## src/rtl/sonar_pkg.sv

```systemverilog
// Shared types and default timing for the sonar round-robin scheduler.
// Defaults assume a 50 MHz system clock.
package sonar_pkg;

  typedef enum logic [2:0] {
    IDLE,
    TRIG,
    WAIT,
    MEAS,
    TOUT,
    GAP
  } sonar_state_t;

  localparam int CLK_HZ = 50_000_000;

  // 10 us trigger, 20 ms arm window, 38 ms echo ceiling, 10 ms inter-sensor gap
  localparam int DEF_TRIG_CYCLES = CLK_HZ / 100_000;
  localparam int DEF_ARM_TIMEOUT = CLK_HZ / 50;
  localparam int DEF_ECHO_MAX    = (CLK_HZ / 1000) * 38;
  localparam int DEF_GAP_CYCLES  = CLK_HZ / 100;

  // Fill bit replicated across a distance register to mark "no target"
  localparam bit DIST_TIMEOUT = '1;

endpackage

```

## src/rtl/sonar_echo_sync.sv

```systemverilog
// Two-flop synchroniser for the asynchronous echo lines, followed by a
// history flop so rising and falling edges of the synchronised level can
// be reported as single-cycle pulses.
module sonar_echo_sync #(
  parameter int WIDTH = 4
) (
  input  logic             clk,
  input  logic             reset,
  input  logic [WIDTH-1:0] echo_i,
  output logic [WIDTH-1:0] rise_o,
  output logic [WIDTH-1:0] fall_o
);

  logic [WIDTH-1:0] meta_q;
  logic [WIDTH-1:0] sync_q;
  logic [WIDTH-1:0] prev_q;

  // Synchroniser chain plus one cycle of history for edge detection
  always_ff @(posedge clk) begin
    if (reset) begin
      meta_q <= '0;
      sync_q <= '0;
      prev_q <= '0;
    end else begin
      meta_q <= echo_i;
      sync_q <= meta_q;
      prev_q <= sync_q;
    end
  end

  assign rise_o = sync_q & ~prev_q;
  assign fall_o = ~sync_q & prev_q;

endmodule

```

## src/rtl/sonar_scheduler.sv

```systemverilog
// Round-robin sequencer for N_SONAR ultrasonic rangefinders: fires one
// trigger at a time, times the synchronised echo-high width, applies arm and
// echo timeouts and publishes one distance register per sensor.
// Optional feature: define SONAR_MASK_EN to add the mask port, which skips
// sensors whose mask bit is 0.
module sonar_scheduler
  import sonar_pkg::*;
#(
  parameter int N_SONAR     = 4,
  parameter int DIST_W      = 32,
  parameter int TRIG_CYCLES = DEF_TRIG_CYCLES,
  parameter int ARM_TIMEOUT = DEF_ARM_TIMEOUT,
  parameter int ECHO_MAX    = DEF_ECHO_MAX,
  parameter int GAP_CYCLES  = DEF_GAP_CYCLES,
  localparam int ACT_W      = (N_SONAR > 1) ? $clog2(N_SONAR) : 1
) (
  input  logic                        clk,
  input  logic                        reset,
  input  logic                        enable,
  input  logic [N_SONAR-1:0]          echo,
`ifdef SONAR_MASK_EN
  input  logic [N_SONAR-1:0]          mask,
`endif
  output logic [N_SONAR-1:0]          trigger,
  output logic [N_SONAR*DIST_W-1:0]   distance,
  output logic [N_SONAR-1:0]          valid,
  output logic [N_SONAR-1:0]          timeout,
  output logic [ACT_W-1:0]            active
);

  sonar_state_t        state_q, state_d;
  logic [DIST_W-1:0]   cnt_q, cnt_d;
  logic [ACT_W-1:0]    active_q, active_d;
  logic [DIST_W-1:0]   dist_q [N_SONAR];
  logic [N_SONAR-1:0]  valid_q;
  logic [N_SONAR-1:0]  tout_q;

  logic [N_SONAR-1:0]  echoRise;
  logic [N_SONAR-1:0]  echoFall;
  logic [N_SONAR-1:0]  svcMask;

  logic                resultLoad;
  logic                resultTout;
  logic [DIST_W-1:0]   resultVal;

  sonar_echo_sync #(
    .WIDTH(N_SONAR)
  ) u_echo_sync (
    .clk   (clk),
    .reset (reset),
    .echo_i(echo),
    .rise_o(echoRise),
    .fall_o(echoFall)
  );

`ifdef SONAR_MASK_EN
  assign svcMask = mask;
`else
  assign svcMask = '1;
`endif

  // First serviceable sensor at or after cur+offset, wrapping; keeps cur if none
  function automatic logic [ACT_W-1:0] pickSensor(input logic [ACT_W-1:0] cur,
                                                  input logic [N_SONAR-1:0] m,
                                                  input int offset);
    logic [ACT_W-1:0] sel;
    int               idx;
    sel = cur;
    for (int k = N_SONAR - 1; k >= 0; k--) begin
      idx = (int'(cur) + offset + k) % N_SONAR;
      if (m[idx]) sel = ACT_W'(idx);
    end
    return sel;
  endfunction

  // State, shared cycle counter and current-sensor index
  always_ff @(posedge clk) begin
    if (reset) begin
      state_q  <= IDLE;
      cnt_q    <= '0;
      active_q <= '0;
    end else begin
      state_q  <= state_d;
      cnt_q    <= cnt_d;
      active_q <= active_d;
    end
  end

  // Sequencing: trigger, wait for a fresh echo rise, time it, then idle gap
  always_comb begin
    state_d  = state_q;
    cnt_d    = cnt_q;
    active_d = active_q;
    case (state_q)
      IDLE: begin
        if (enable && (|svcMask)) begin
          active_d = pickSensor(active_q, svcMask, 0);
          state_d  = TRIG;
          cnt_d    = '0;
        end
      end
      TRIG: begin
        if (cnt_q == DIST_W'(TRIG_CYCLES - 1)) begin
          state_d = WAIT;
          cnt_d   = '0;
        end else begin
          cnt_d = cnt_q + DIST_W'(1);
        end
      end
      WAIT: begin
        if (echoRise[active_q]) begin
          state_d = MEAS;
          cnt_d   = DIST_W'(1);
        end else if (cnt_q == DIST_W'(ARM_TIMEOUT - 1)) begin
          state_d = TOUT;
          cnt_d   = '0;
        end else begin
          cnt_d = cnt_q + DIST_W'(1);
        end
      end
      MEAS: begin
        if (echoFall[active_q]) begin
          state_d = GAP;
          cnt_d   = '0;
        end else if (cnt_q == DIST_W'(ECHO_MAX)) begin
          state_d = TOUT;
          cnt_d   = '0;
        end else begin
          cnt_d = cnt_q + DIST_W'(1);
        end
      end
      TOUT: begin
        state_d = GAP;
        cnt_d   = '0;
      end
      GAP: begin
        if (cnt_q == DIST_W'(GAP_CYCLES - 1)) begin
          cnt_d    = '0;
          active_d = pickSensor(active_q, svcMask, 1);
          state_d  = (enable && (|svcMask)) ? TRIG : IDLE;
        end else begin
          cnt_d = cnt_q + DIST_W'(1);
        end
      end
      default: begin
        state_d = IDLE;
        cnt_d   = '0;
      end
    endcase
  end

  // Trigger line of the active sensor and the result write for this cycle
  always_comb begin
    trigger    = '0;
    resultLoad = 1'b0;
    resultTout = 1'b0;
    resultVal  = cnt_q;
    if (state_q == TRIG) trigger[active_q] = 1'b1;
    if (state_q == MEAS && echoFall[active_q]) begin
      resultLoad = 1'b1;
    end else if (state_q == TOUT) begin
      resultLoad = 1'b1;
      resultTout = 1'b1;
      resultVal  = {DIST_W{DIST_TIMEOUT}};
    end
  end

  // Per-sensor result registers; only the active sensor's slot is written
  always_ff @(posedge clk) begin
    if (reset) begin
      for (int i = 0; i < N_SONAR; i++) dist_q[i] <= '0;
      valid_q <= '0;
      tout_q  <= '0;
    end else begin
      valid_q <= '0;
      if (resultLoad) begin
        dist_q[active_q]  <= resultVal;
        valid_q[active_q] <= 1'b1;
        tout_q[active_q]  <= resultTout;
      end
    end
  end

  for (genvar g = 0; g < N_SONAR; g++) begin : g_dist
    assign distance[g*DIST_W +: DIST_W] = dist_q[g];
  end

  assign valid   = valid_q;
  assign timeout = tout_q;
  assign active  = active_q;

endmodule

```

## config.mk

```make
export PLATFORM = asap7
export DESIGN_NAME = sonar_scheduler
export DESIGN_NICKNAME = d
export VERILOG_FILES = /design/src/rtl/sonar_pkg.sv /design/src/rtl/sonar_echo_sync.sv /design/src/rtl/sonar_scheduler.sv
export SDC_FILE = /design/constraint.sdc
export NUM_CORES = 1
export LEC_CHECK = 0
export ABC_CLOCK_PERIOD_IN_PS = 230
export BUFFER_PORTS_ARGS = -buffer_cell BUFx2_ASAP7_75t_R
export CAP_MARGIN = 20
export CORE_UTILIZATION = 51
export CORNER = BC
export DETAILED_ROUTE_END_ITERATION = 16
export GPL_TIMING_DRIVEN = 0
export HOLD_SLACK_MARGIN = 6.0
export PLACE_DENSITY = 0.77
export SYNTH_ARGS = -nofsm -noshare
export SYNTH_HDL_FRONTEND = slang
export SYNTH_SLANG_ARGS = --single-unit
```

## constraint.sdc

```tcl
# times in ps, capacitances in fF
create_clock -name clk -period 230 [get_ports clk]
set_input_delay 23 -clock clk [delete_from_list [all_inputs] [get_ports clk]]
set_output_delay 23 -clock clk [all_outputs]
set_load 0.5 [all_outputs]
```

==> results of run 1 <==
timing repair:
item / 4_1_cts / 5_1_grt
gates resized for setup: 24 / 122
endpoints found under the hold margin: 10 / 0
setup endpoints to repair: 159 / 166
hold buffers: 18 / 0
cloned: 1 / 21
setup buffers: 24 / 24
pin swaps: 23 / 26
layout by cell type, fill, tap and decap left out, types with 5 or more instances in the layout:
cell,synthesis,layout
INVx1,250,248
BUFx2,57,196
DFFHQNx1,185,174
AO221x1,96,96
BUFx6f,1,53
AND2x2,44,43
BUFx3,5,42
AOI221x1,33,33
AND4x1,28,27
NAND2x1,23,21
NOR2x1,24,20
AND3x1,19,18
OR3x1,20,18
BUFx10,0,16
OR4x1,13,13
DFFHQNx2,0,11
OAI21x1,10,10
XNOR2x2,10,10
NOR2x2,2,8
OR2x2,9,8
OR5x1,5,5
AND4x2,4,5
flip-flops by register name (all words and copies together), names as in the netlist:
signal	cells
valid	4
active	2
state_q	3
cnt_q	32
u_echo_sync.prev_q	4
timeout	4
u_echo_sync.meta_q	4
dist_q	128
u_echo_sync.sync_q	4
power groups by stage:
stage / registers, mW / logic (mW) / clock network [mW]
floorplan: 1.40 / 0.473 / 0
global placement: 1.41 / 0.592 / 0
detailed placement: 1.41 / 0.594 / 0
CTS: 1.36 / 0.661 / 1.19
global route: 1.37 / 0.753 / 1.22
finish: 1.37 / 0.725 / 1.19
per-stage QoR:
stage          setup TNS [ps]  std cells  worst slack [ps]  utilization [%]  hold slack, ps
4_1_cts                 -2450       1201            -26.38            63.45           7.809
2_1_floorplan          -246.9        869            -38.45                -           25.15
6_report               -917.1       1242            -24.80            66.79           10.26
5_1_grt                 -1490       1242            -28.14            66.79           9.130
3_3_place_gp            -2910       1126            -52.75            58.12           32.90
3_5_place_dp            -3014       1126            -53.06            58.12           33.37
worst reg2reg max path, stage delays in order (launching register included):
cell,delay (ps)
DFFHQNx2,43
OR4x1,30
OR5x1,37
OR3x2,31
OR3x2,32
OR4x1,36
OAI21x1,11
AND4x2,26
layout make-up:
class,count,share of cell area (%)
clock buffer,22,3.361
clock inverter,10,1.907
timing repair buffer,231,13.05
buffer,60,4.295
sequential,185,36.47
inverter,250,7.440
multi-input combinational,374,31.31
tap,110,2.162
layer usage:
metal	wire (um)	vias up	global-route usage [%]
M1	-	3389	-
M6	0	0	0
M4	293	122	3.245
M3	1337	634	21.47
M5	97	0	2.835
M2	994	4632	23.72
M7	0	-	0
synthesized netlist by cell type (13+ instances only):
cell and instances:
INVx1 250, DFFHQNx1 185, AO221x1 96, BUFx2 57, AND2x2 44, AOI221x1 33
AND4x1 28, NOR2x1 24, NAND2x1 23, OR3x1 20, AND3x1 19, OR4x1 13
cells by family after synthesis:
family                    after synthesis  share of synthesized area, %
buffers and inverters                 313                         13.67
and+or+nand+nor                       204                         16.91
DFF                                   185                         47.04
AOI/OAI and AO/OA                     157                         20.99
xor gates and xnor gates               10                         1.398
worst min path at each step:
stage | cells past startpoint | end | from
3_3_place_gp | 1 | u_echo_sync.sync_q[2]$_SDFF_PP0_ | u_echo_sync.meta_q[2]$_SDFF_PP0_
3_5_place_dp | 1 | u_echo_sync.sync_q[3]$_SDFF_PP0_ | u_echo_sync.meta_q[3]$_SDFF_PP0_
4_1_cts | 4 | cnt_q[1]$_SDFFE_PP0P_ | reset
5_1_grt | 4 | cnt_q[1]$_SDFFE_PP0P_ | reset
6_report | 4 | cnt_q[1]$_SDFFE_PP0P_ | reset
2_1_floorplan | 1 | u_echo_sync.meta_q[0]$_SDFF_PP0_ | echo[0]
==> results.toml, run 1 <==
[outcome]
status = "finished with violations"
violations = "negative setup slack"

[pwr]
power_switching_uw = 949.5
p_sw_share_pct = 28.97
power_density_mw_per_mm2 = 22100
finalPower_mw = 3.278
p_int_mw = 2.328
combPwrFrac_pct = 22.1
seqPwrFrac_pct = 41.6
p_leak_nw = 101.8
peakVddDrop_mv = 8.733
clock_power_share_pct = 36.2

[critical_path]
critPathMaxFanout = 4
r2r-end = "cnt_q[26]$_SDFFE_PP0P_"
path_depth = 7
critPathRequiredTime_ps = 284
path_cells = "OR4x1 -> OR5x1 -> OR3x2 -> OR3x2 -> OR4x1 -> OAI21x1 -> AND4x2"
r2r_setup_slack_ps = -25
crit_type = "reg2reg"
cp.arrival_ps = 309
start_kind = "register"
worst-path-buf-inv = 0
rr_worst_depth = 7
cp-startpoint = "cnt_q[2]$_SDFFE_PP0P_"
worstSetupEndpoint = "cnt_q[26]$_SDFFE_PP0P_"
rr_startpoint = "cnt_q[2]$_SDFFE_PP0P_"
max_stage_delay_ps = 43
path_delay_family = "simple AND/OR/NAND/NOR gates"
cp-end-kind = "register"
slowest_stage = "DFFHQNx2"

[detailed_routing]
routed_via_density = 7.067
wl_um = 2722
drc = 0
vias = 8777
drt_pass1_iterations = 4
first_iter_violations = 244
drt-wirelength-per-cell_um = 2.192
ant_nets = 0

[yosys]
yosys-top-cells-area = "DFFHQNx1 47%, AO221x1 12%, INVx1 9.5%"
synth_top_area_share_pct = 47.04
synth_area_um2 = 114.7
async_reset_ff_share_pct = 0
synth_ff_type = "DFFHQNx1"
ys_seq_elements = 185
ys_seq_area_share_pct = 47.04
syn_avg_cell_area_um2 = 0.1320
yosysWarnings = 1
synth_cell_types = 33
syn-num-nets = 876
netlist.top_cell.by_area = "DFFHQNx1"
synthCells = 869

[grt]
grt_pass1_wl_um = 3857
gr-total-overflow = 0
grt_max_degree = 19
grt_pass1_vias = 7588
grt.total_usage_pct = 10.51

[layout]
regArea_um2 = 54.11
final_area_um2 = 148.4
multi_input_area_um2 = 46.45
diodes = 0
area_growth_pct = 29.35
nets = 1126
fill_cells = 1007
drive_gt1_share_pct = 38.25

[place]
port_buffers = 147
place_hpwl_um = 1877
place_area_um2 = 129.1
gp_congestion = 0.5837

[clock_network]
htreeDepth = 4
clockRootBuffer = "BUFx4"
numCtsBuffers = 17
cts_sinks = 185
insertion_delay_ps = 65
clkTransAtPathRegs_ps = 14
cts_buffer_depth = 2
cts_tree = "built"

[die]
start_util_pct = 51.63
core_um2 = 222.1
rows = 55
dieArea_um2 = 288.8
ios = 149
die_h_um = 17.00
die_w_um = 17.00

[timing]
period_needed_ps = 254.8
setup-violations-final = 137
rsz0062_at_grt = "yes"
min_period_over_period_pct = 110.8
final.setup_skew_ps = 5.735
relSlewSlack_pct = 82.77
finalMaxSlewViolations = 0
hold_viol_final = 0
max_freq_ghz = 3.925
tightest_slew_ps = 55.14
timing.final.ws_setup_ps = -24.80

[job]
drv_cap = 0

[hold_path]
hold_path.class = "in2reg"
No activity file was read; power rests on OpenSTA's default activity.
==> run 2: changes to the inputs <==
Settings changed: CTS_BUF_LIST set to BUFx4_ASAP7_75t_R BUFx8_ASAP7_75t_R BUFx16f_ASAP7_75t_R.
==> run 2 against run 1 <==
Compared with the run above: the flow still finishes with violations (negative setup slack); setup slack got worse by 0.16 ps; maximum frequency about the same; final cell count is 0.89% higher; design area rose by 1.2%; utilization increased by 0.83 points; critical path type unchanged; critical endpoint unchanged; highest routed layer unchanged.
==> results.toml, run 2 (synthesized netlist as in run 1, its figures left out) <==
[clock_network]
clkTransAtPathRegs_ps = 16
htreeDepth = 4
clockRootBuffer = "BUFx4"
insertion_delay_ps = 80
cts_sinks = 185
cts_tree = "built"
cts_buffer_depth = 2
numCtsBuffers = 17

[layout]
area_growth_pct = 30.96
reg.largest.list = "dist_q: 128 flops, cnt_q: 32 flops"
final_cell_mix = "247 x INVx1, 198 x BUFx2, 174 x DFFHQNx1, 96 x AO221x1, 58 x BUFx3"
final_common_cell = "INVx1"
nets = 1137
top_register = "dist_q"
drive_gt1_share_pct = 38.76
final_cell_count_no_fill = 1253
diodes = 0
largest_reg_flops = 128

[timing]
finalMaxSlewViolations = 0
tightest_slew_ps = 81.66
setup-violations-final = 142
period_needed_ps = 255.0
timing.final.ws_setup_ps = -24.96
hold_viol_final = 0
min_period_over_period_pct = 110.9
final.setup_skew_ps = 6.166
rsz0062_at_grt = "yes"
max_freq_ghz = 3.922
relSlewSlack_pct = 74.48

[die]
rows = 55
ios = 149
start_util_pct = 51.63
die_h_um = 17.00
dieArea_um2 = 288.8
die_w_um = 17.00
core_um2 = 222.1

[hold_path]
min_path_cells = 6
min_to = "dist_q[2][24]$_SDFFCE_PN0P_"
hp-start = "reset"
hold_path.class = "in2reg"

[place]
placedCellCount = 1126
port_buffers = 147
gp_congestion = 0.5837
place_hpwl_um = 1877
dp_slack_ps = -53.06

[pwr]
clock_power_share_pct = 40.0
power_density_mw_per_mm2 = 23810
p_int_mw = 2.558
peakVddDrop_mv = 8.085
power_switching_mw = 1.017
combPwrFrac_pct = 21.7
seqPwrFrac_pct = 38.3
p_sw_share_pct = 28.46
p_leak_nw = 103.3

[outcome]
status = "finished with violations"
violations = "negative setup slack"

[critical_path]
start_kind = "register"
critPathRequiredTime_ps = 299
rr_worst_depth = 7
crit_type = "reg2reg"
r2r-end = "cnt_q[26]$_SDFFE_PP0P_"
cp.arrival_ps = 323
r2r_setup_slack_ps = -25
critPathMaxFanout = 4
path_cells = "OR4x1 -> OR5x1 -> OR3x2 -> OR3x2 -> OR4x1 -> OAI21x1 -> AND4x2"
cp-end-kind = "register"
slowest_stage = "DFFHQNx2"
rr_startpoint = "cnt_q[2]$_SDFFE_PP0P_"
max_stage_delay_ps = 43

[detailed_routing]
wl_m3_um = 1351
wl_m4_um = 303
first_iter_violations = 245
dr.max_layer_used = "M5"
vias = 8907
drt-wirelength-per-cell_um = 2.175
wl_um = 2725
ant_nets = 0
routed_via_density = 7.109
drt_pass1_iterations = 4
drc = 0
m2_length_um = 974

[grt]
gr-total-overflow = 0
grt_pass1_wl_um = 4012
grt_max_degree = 19
grt_pass1_vias = 7797
grt.total_usage_pct = 10.96

[job]
drv_cap = 0
==> run 2: per-stage QoR <==
step / power (mW) / hold WS [ps] / util (%) / setup TNS, ps / instance area (um^2)
2_1_floorplan: 1.873 / 25.15 / - / -246.9 / 115.2
3_3_place_gp: 1.998 / 32.90 / 58.12 / -2910 / 129.1
3_5_place_dp: 2.000 / 33.37 / 58.12 / -3014 / 129.1
4_1_cts: 3.547 / 10.68 / 65.98 / -620.2 / 146.6
5_1_grt: 3.647 / 10.58 / 67.61 / -1752 / 150.2
6_report: 3.575 / 11.32 / 67.61 / -1317 / 150.2
==> run 2: repair_timing <==
action                                  in CTS  in global routing
resized for setup                           95                 44
endpoints found under the setup margin     160                167
endpoints found under the hold margin       99                  0
gates cloned                                15                  4
setup buffers                               28                 26
pin swaps                                   26                 24
hold buffers                                26                  0
==> run 2: worst max-delay path: cells and delay by family, from the launching register on <==
| family | cells | cell delay [ps] |
|---|---|---|
| and+or+nand+nor | 6 | 190 |
| DFF | 1 | 43 |
| AOI/OAI and AO/OA | 1 | 11 |
==> run 2: worst max path at each step <==
stage | from | end | slack, ps | cells past startpoint
final | cnt_q[2]$_SDFFE_PP0P_ | cnt_q[26]$_SDFFE_PP0P_ | -25 | 7
after global routing | cnt_q[2]$_SDFFE_PP0P_ | cnt_q[26]$_SDFFE_PP0P_ | -27 | 7
after CTS | cnt_q[0]$_SDFFE_PP0P_ | cnt_q[26]$_SDFFE_PP0P_ | -27 | 8
after detailed placement | cnt_q[1]$_SDFFE_PP0P_ | cnt_q[26]$_SDFFE_PP0P_ | -53 | 7
after global placement | cnt_q[1]$_SDFFE_PP0P_ | cnt_q[26]$_SDFFE_PP0P_ | -53 | 7
after floorplan | cnt_q[1]$_SDFFE_PP0P_ | cnt_q[26]$_SDFFE_PP0P_ | -38 | 7
==> run 2: routing by layer <==
layer  global-route usage (%)  up-vias
M1                          -     3410
M2                      24.71     4750
M3                      22.45      628
M4                      3.190      119
M5                      3.077        0
M6                          0        0
M7                          0        -
==> run 2: power groups by stage <==
stage	Clock (mW)	Combinational [mW]	Sequential, mW
6_report	1.43	0.776	1.37
3_3_place_gp	0	0.592	1.41
3_5_place_dp	0	0.594	1.41
5_1_grt	1.47	0.803	1.37
4_1_cts	1.43	0.749	1.37
2_1_floorplan	0	0.473	1.40
==> run 2: area by class of cell <==
class	count	area, um^2
multi-input combinational	372	46.13
fill	992	71.94
inverter	250	11.05
timing repair buffer	244	20.30
sequential	185	54.11
clock buffer	21	6.299
clock inverter	11	2.887
tap	110	3.208
buffer	60	6.211
==> run 3: changes to the inputs <==
Settings changed: CORE_MARGIN set to 2.5, PLACE_DENSITY 0.77 to 0.85, SKIP_LAST_GASP set to 1.
==> run 3 against run 2 <==
Compared with the run above: the run still ends with negative setup slack unresolved; sequential power about the same; power down 1.8%; die area up 38%; count of clock-buffer cells in the layout down 3; setup slack better by 2.0 ps; maximum frequency up 0.80%; hold slack worse by 6.6 ps; non-clock buffer count down 2; sequential cell count unchanged; utilization up 1.2 points.
==> results.toml, run 3 (synthesized netlist as in run 1, its figures left out) <==
[place]
gp_congestion = 0.5795
place_area_um2 = 129.0
place_hpwl_um = 2117
port_buffers = 147

[clock_network]
cts_tree = "built"
insertion_delay_ps = 88
cts_sinks = 185
htreeDepth = 4
clkTransAtPathRegs_ps = 16
clockRootBuffer = "BUFx4"
cts_buffer_depth = 2
numCtsBuffers = 17

[grt]
grt_pass1_wl_um = 4440
grt_max_degree = 20
grt.total_usage_pct = 8.621
gr-total-overflow = 0
grt_pass1_vias = 7885

[hold_path]
min_path_cells = 5
hold_path.class = "in2reg"
min_to = "dist_q[3][16]$_DFFE_PP_"
hp-start = "reset"

[timing]
finalMaxSlewViolations = 0
final.setup_skew_ps = 15.65
period_needed_ps = 252.9
tightest_slew_ps = 93.56
setup-violations-final = 157
rsz0062_at_grt = "yes"
min_period_over_period_pct = 110.0
timing.final.ws_setup_ps = -22.93
max_freq_ghz = 3.954
hold_ws_ps = 4.694
hold_viol_final = 0
relSlewSlack_pct = 70.76

[pwr]
power_density_mw_per_mm2 = 23460
seqPwrFrac_pct = 38.9
p_sw_share_pct = 29.99
finalPower_mw = 3.510
clock_power_share_pct = 39.1
p_leak_nw = 104.6
p_int_mw = 2.457
peakVddDrop_mv = 8.839
combPwrFrac_pct = 22.0
power_switching_mw = 1.053

[die]
rows = 54
dieArea_um2 = 399.8
core_um2 = 217.3
ios = 149
die_w_um = 20.00
die_h_um = 20.00
start_util_pct = 52.78

[layout]
final_area_um2 = 149.6
top_register = "dist_q"
area_growth_pct = 30.45
largest_reg_flops = 128
reg.largest.list = "dist_q: 128 flops, cnt_q: 32 flops"
final_cell_mix = "247 x INVx1, 197 x BUFx2, 176 x DFFHQNx1, 96 x AO221x1, 51 x BUFx3"
nets = 1135
final_common_cell = "INVx1"
multi_input_area_um2 = 46.47
drive_gt1_share_pct = 39.00
regArea_um2 = 54.08
diodes = 0
fill_cells = 863

[detailed_routing]
wl_m4_um = 352
wl_m3_um = 1661
m2_length_um = 1071
first_iter_violations = 217
drt-wirelength-per-cell_um = 2.572
drt_pass1_iterations = 4
routed_via_density = 7.492
wl_um = 3213
vias = 9357
ant_nets = 0
drc = 0

[critical_path]
cp-end-kind = "register"
r2r-end = "cnt_q[26]$_SDFFE_PP0P_"
rr_startpoint = "cnt_q[2]$_SDFFE_PP0P_"
critPathRequiredTime_ps = 298
cp.arrival_ps = 321
cp-startpoint = "cnt_q[2]$_SDFFE_PP0P_"
crit_type = "reg2reg"
rr_worst_depth = 7
critPathMaxFanout = 4
r2r_setup_slack_ps = -23
start_kind = "register"

[job]
drv_cap = 0

[outcome]
violations = "negative setup slack"
status = "finished with violations"
[run 3: cell count changes in the layout (fill, tap and decap cells not counted), moves of 2 or more]
cell	previous run	this run
DFFHQNx2	11	9
BUFx3	58	51
NOR2x1	19	16
INVx8	0	4
CKINVDCx6p67	2	0
BUFx4f	0	4
BUFx12f	0	3
CKINVDCx5p33	4	2
INVx6	0	3
BUFx16f	19	16
NOR2x2	8	11
DFFHQNx1	174	176
[run 3: power groups by stage]
stage	sequential [mW]	clock, mW	combinational [mW]
6_report	1.36	1.37	0.774
5_1_grt	1.37	1.39	0.800
4_1_cts	1.37	1.35	0.736
3_5_place_dp	1.41	0	0.599
3_3_place_gp	1.40	0	0.593
2_1_floorplan	1.40	0	0.473
[run 3: routing by layer]
metal	track usage, %	vias to the layer above	share of wire (%)
M1	-	3406	-
M3	18.37	819	52
M2	18.51	4991	33
M7	0	-	0
M5	2.387	0	4.0
M6	0	0	0
M4	2.261	141	11
[run 3: area by class of cell]
class | instances | area share (%)
clock buffer | 18 | 3.567
clock inverter | 14 | 1.735
timing repair buffer | 242 | 13.66
tap | 108 | 2.105
inverter | 250 | 7.387
multi-input combinational | 372 | 31.06
buffer | 60 | 4.337
sequential | 185 | 36.15
[run 3: repair_timing]
action                                  4_1_cts  5_1_grt
hold buffers                                 24        0
endpoints found under the hold margin        93        0
resized for setup                            95       54
cloned                                       12        8
setup buffers                                27       26
pin swaps                                    26       30
endpoints found under the setup margin      160      164
[run 3: worst max-delay path: stages (launching register included)]
cell and delay (ps):
DFFHQNx2 43, OR4x1 31, OR5x1 37, OR3x2 30, OR3x2 28, OR4x1 35, OAI21x1 11, AND4x2 25
[run 3: how the worst max path moves through the flow]
| stage | to | slack (ps) | cells after the start |
|---|---|---|---|
| 3_3_place_gp | cnt_q[26]$_SDFFE_PP0P_ | -53 | 7 |
| 5_1_grt | cnt_q[26]$_SDFFE_PP0P_ | -27 | 7 |
| 3_5_place_dp | cnt_q[26]$_SDFFE_PP0P_ | -54 | 7 |
| 2_1_floorplan | cnt_q[26]$_SDFFE_PP0P_ | -38 | 7 |
| 6_report | cnt_q[26]$_SDFFE_PP0P_ | -23 | 7 |
| 4_1_cts | cnt_q[26]$_SDFFE_PP0P_ | -27 | 8 |
[run 3: metrics by stage]
step	TNS, ps	setup slack [ps]	util (%)	cells
after floorplan	-246.9	-38.45	-	869
after global placement	-2757	-53.20	59.38	1124
after detailed placement	-2881	-54.32	59.38	1124
after CTS	-850.1	-27.37	66.73	1218
after global routing	-2211	-26.72	68.85	1249
final	-1523	-22.93	68.85	1249
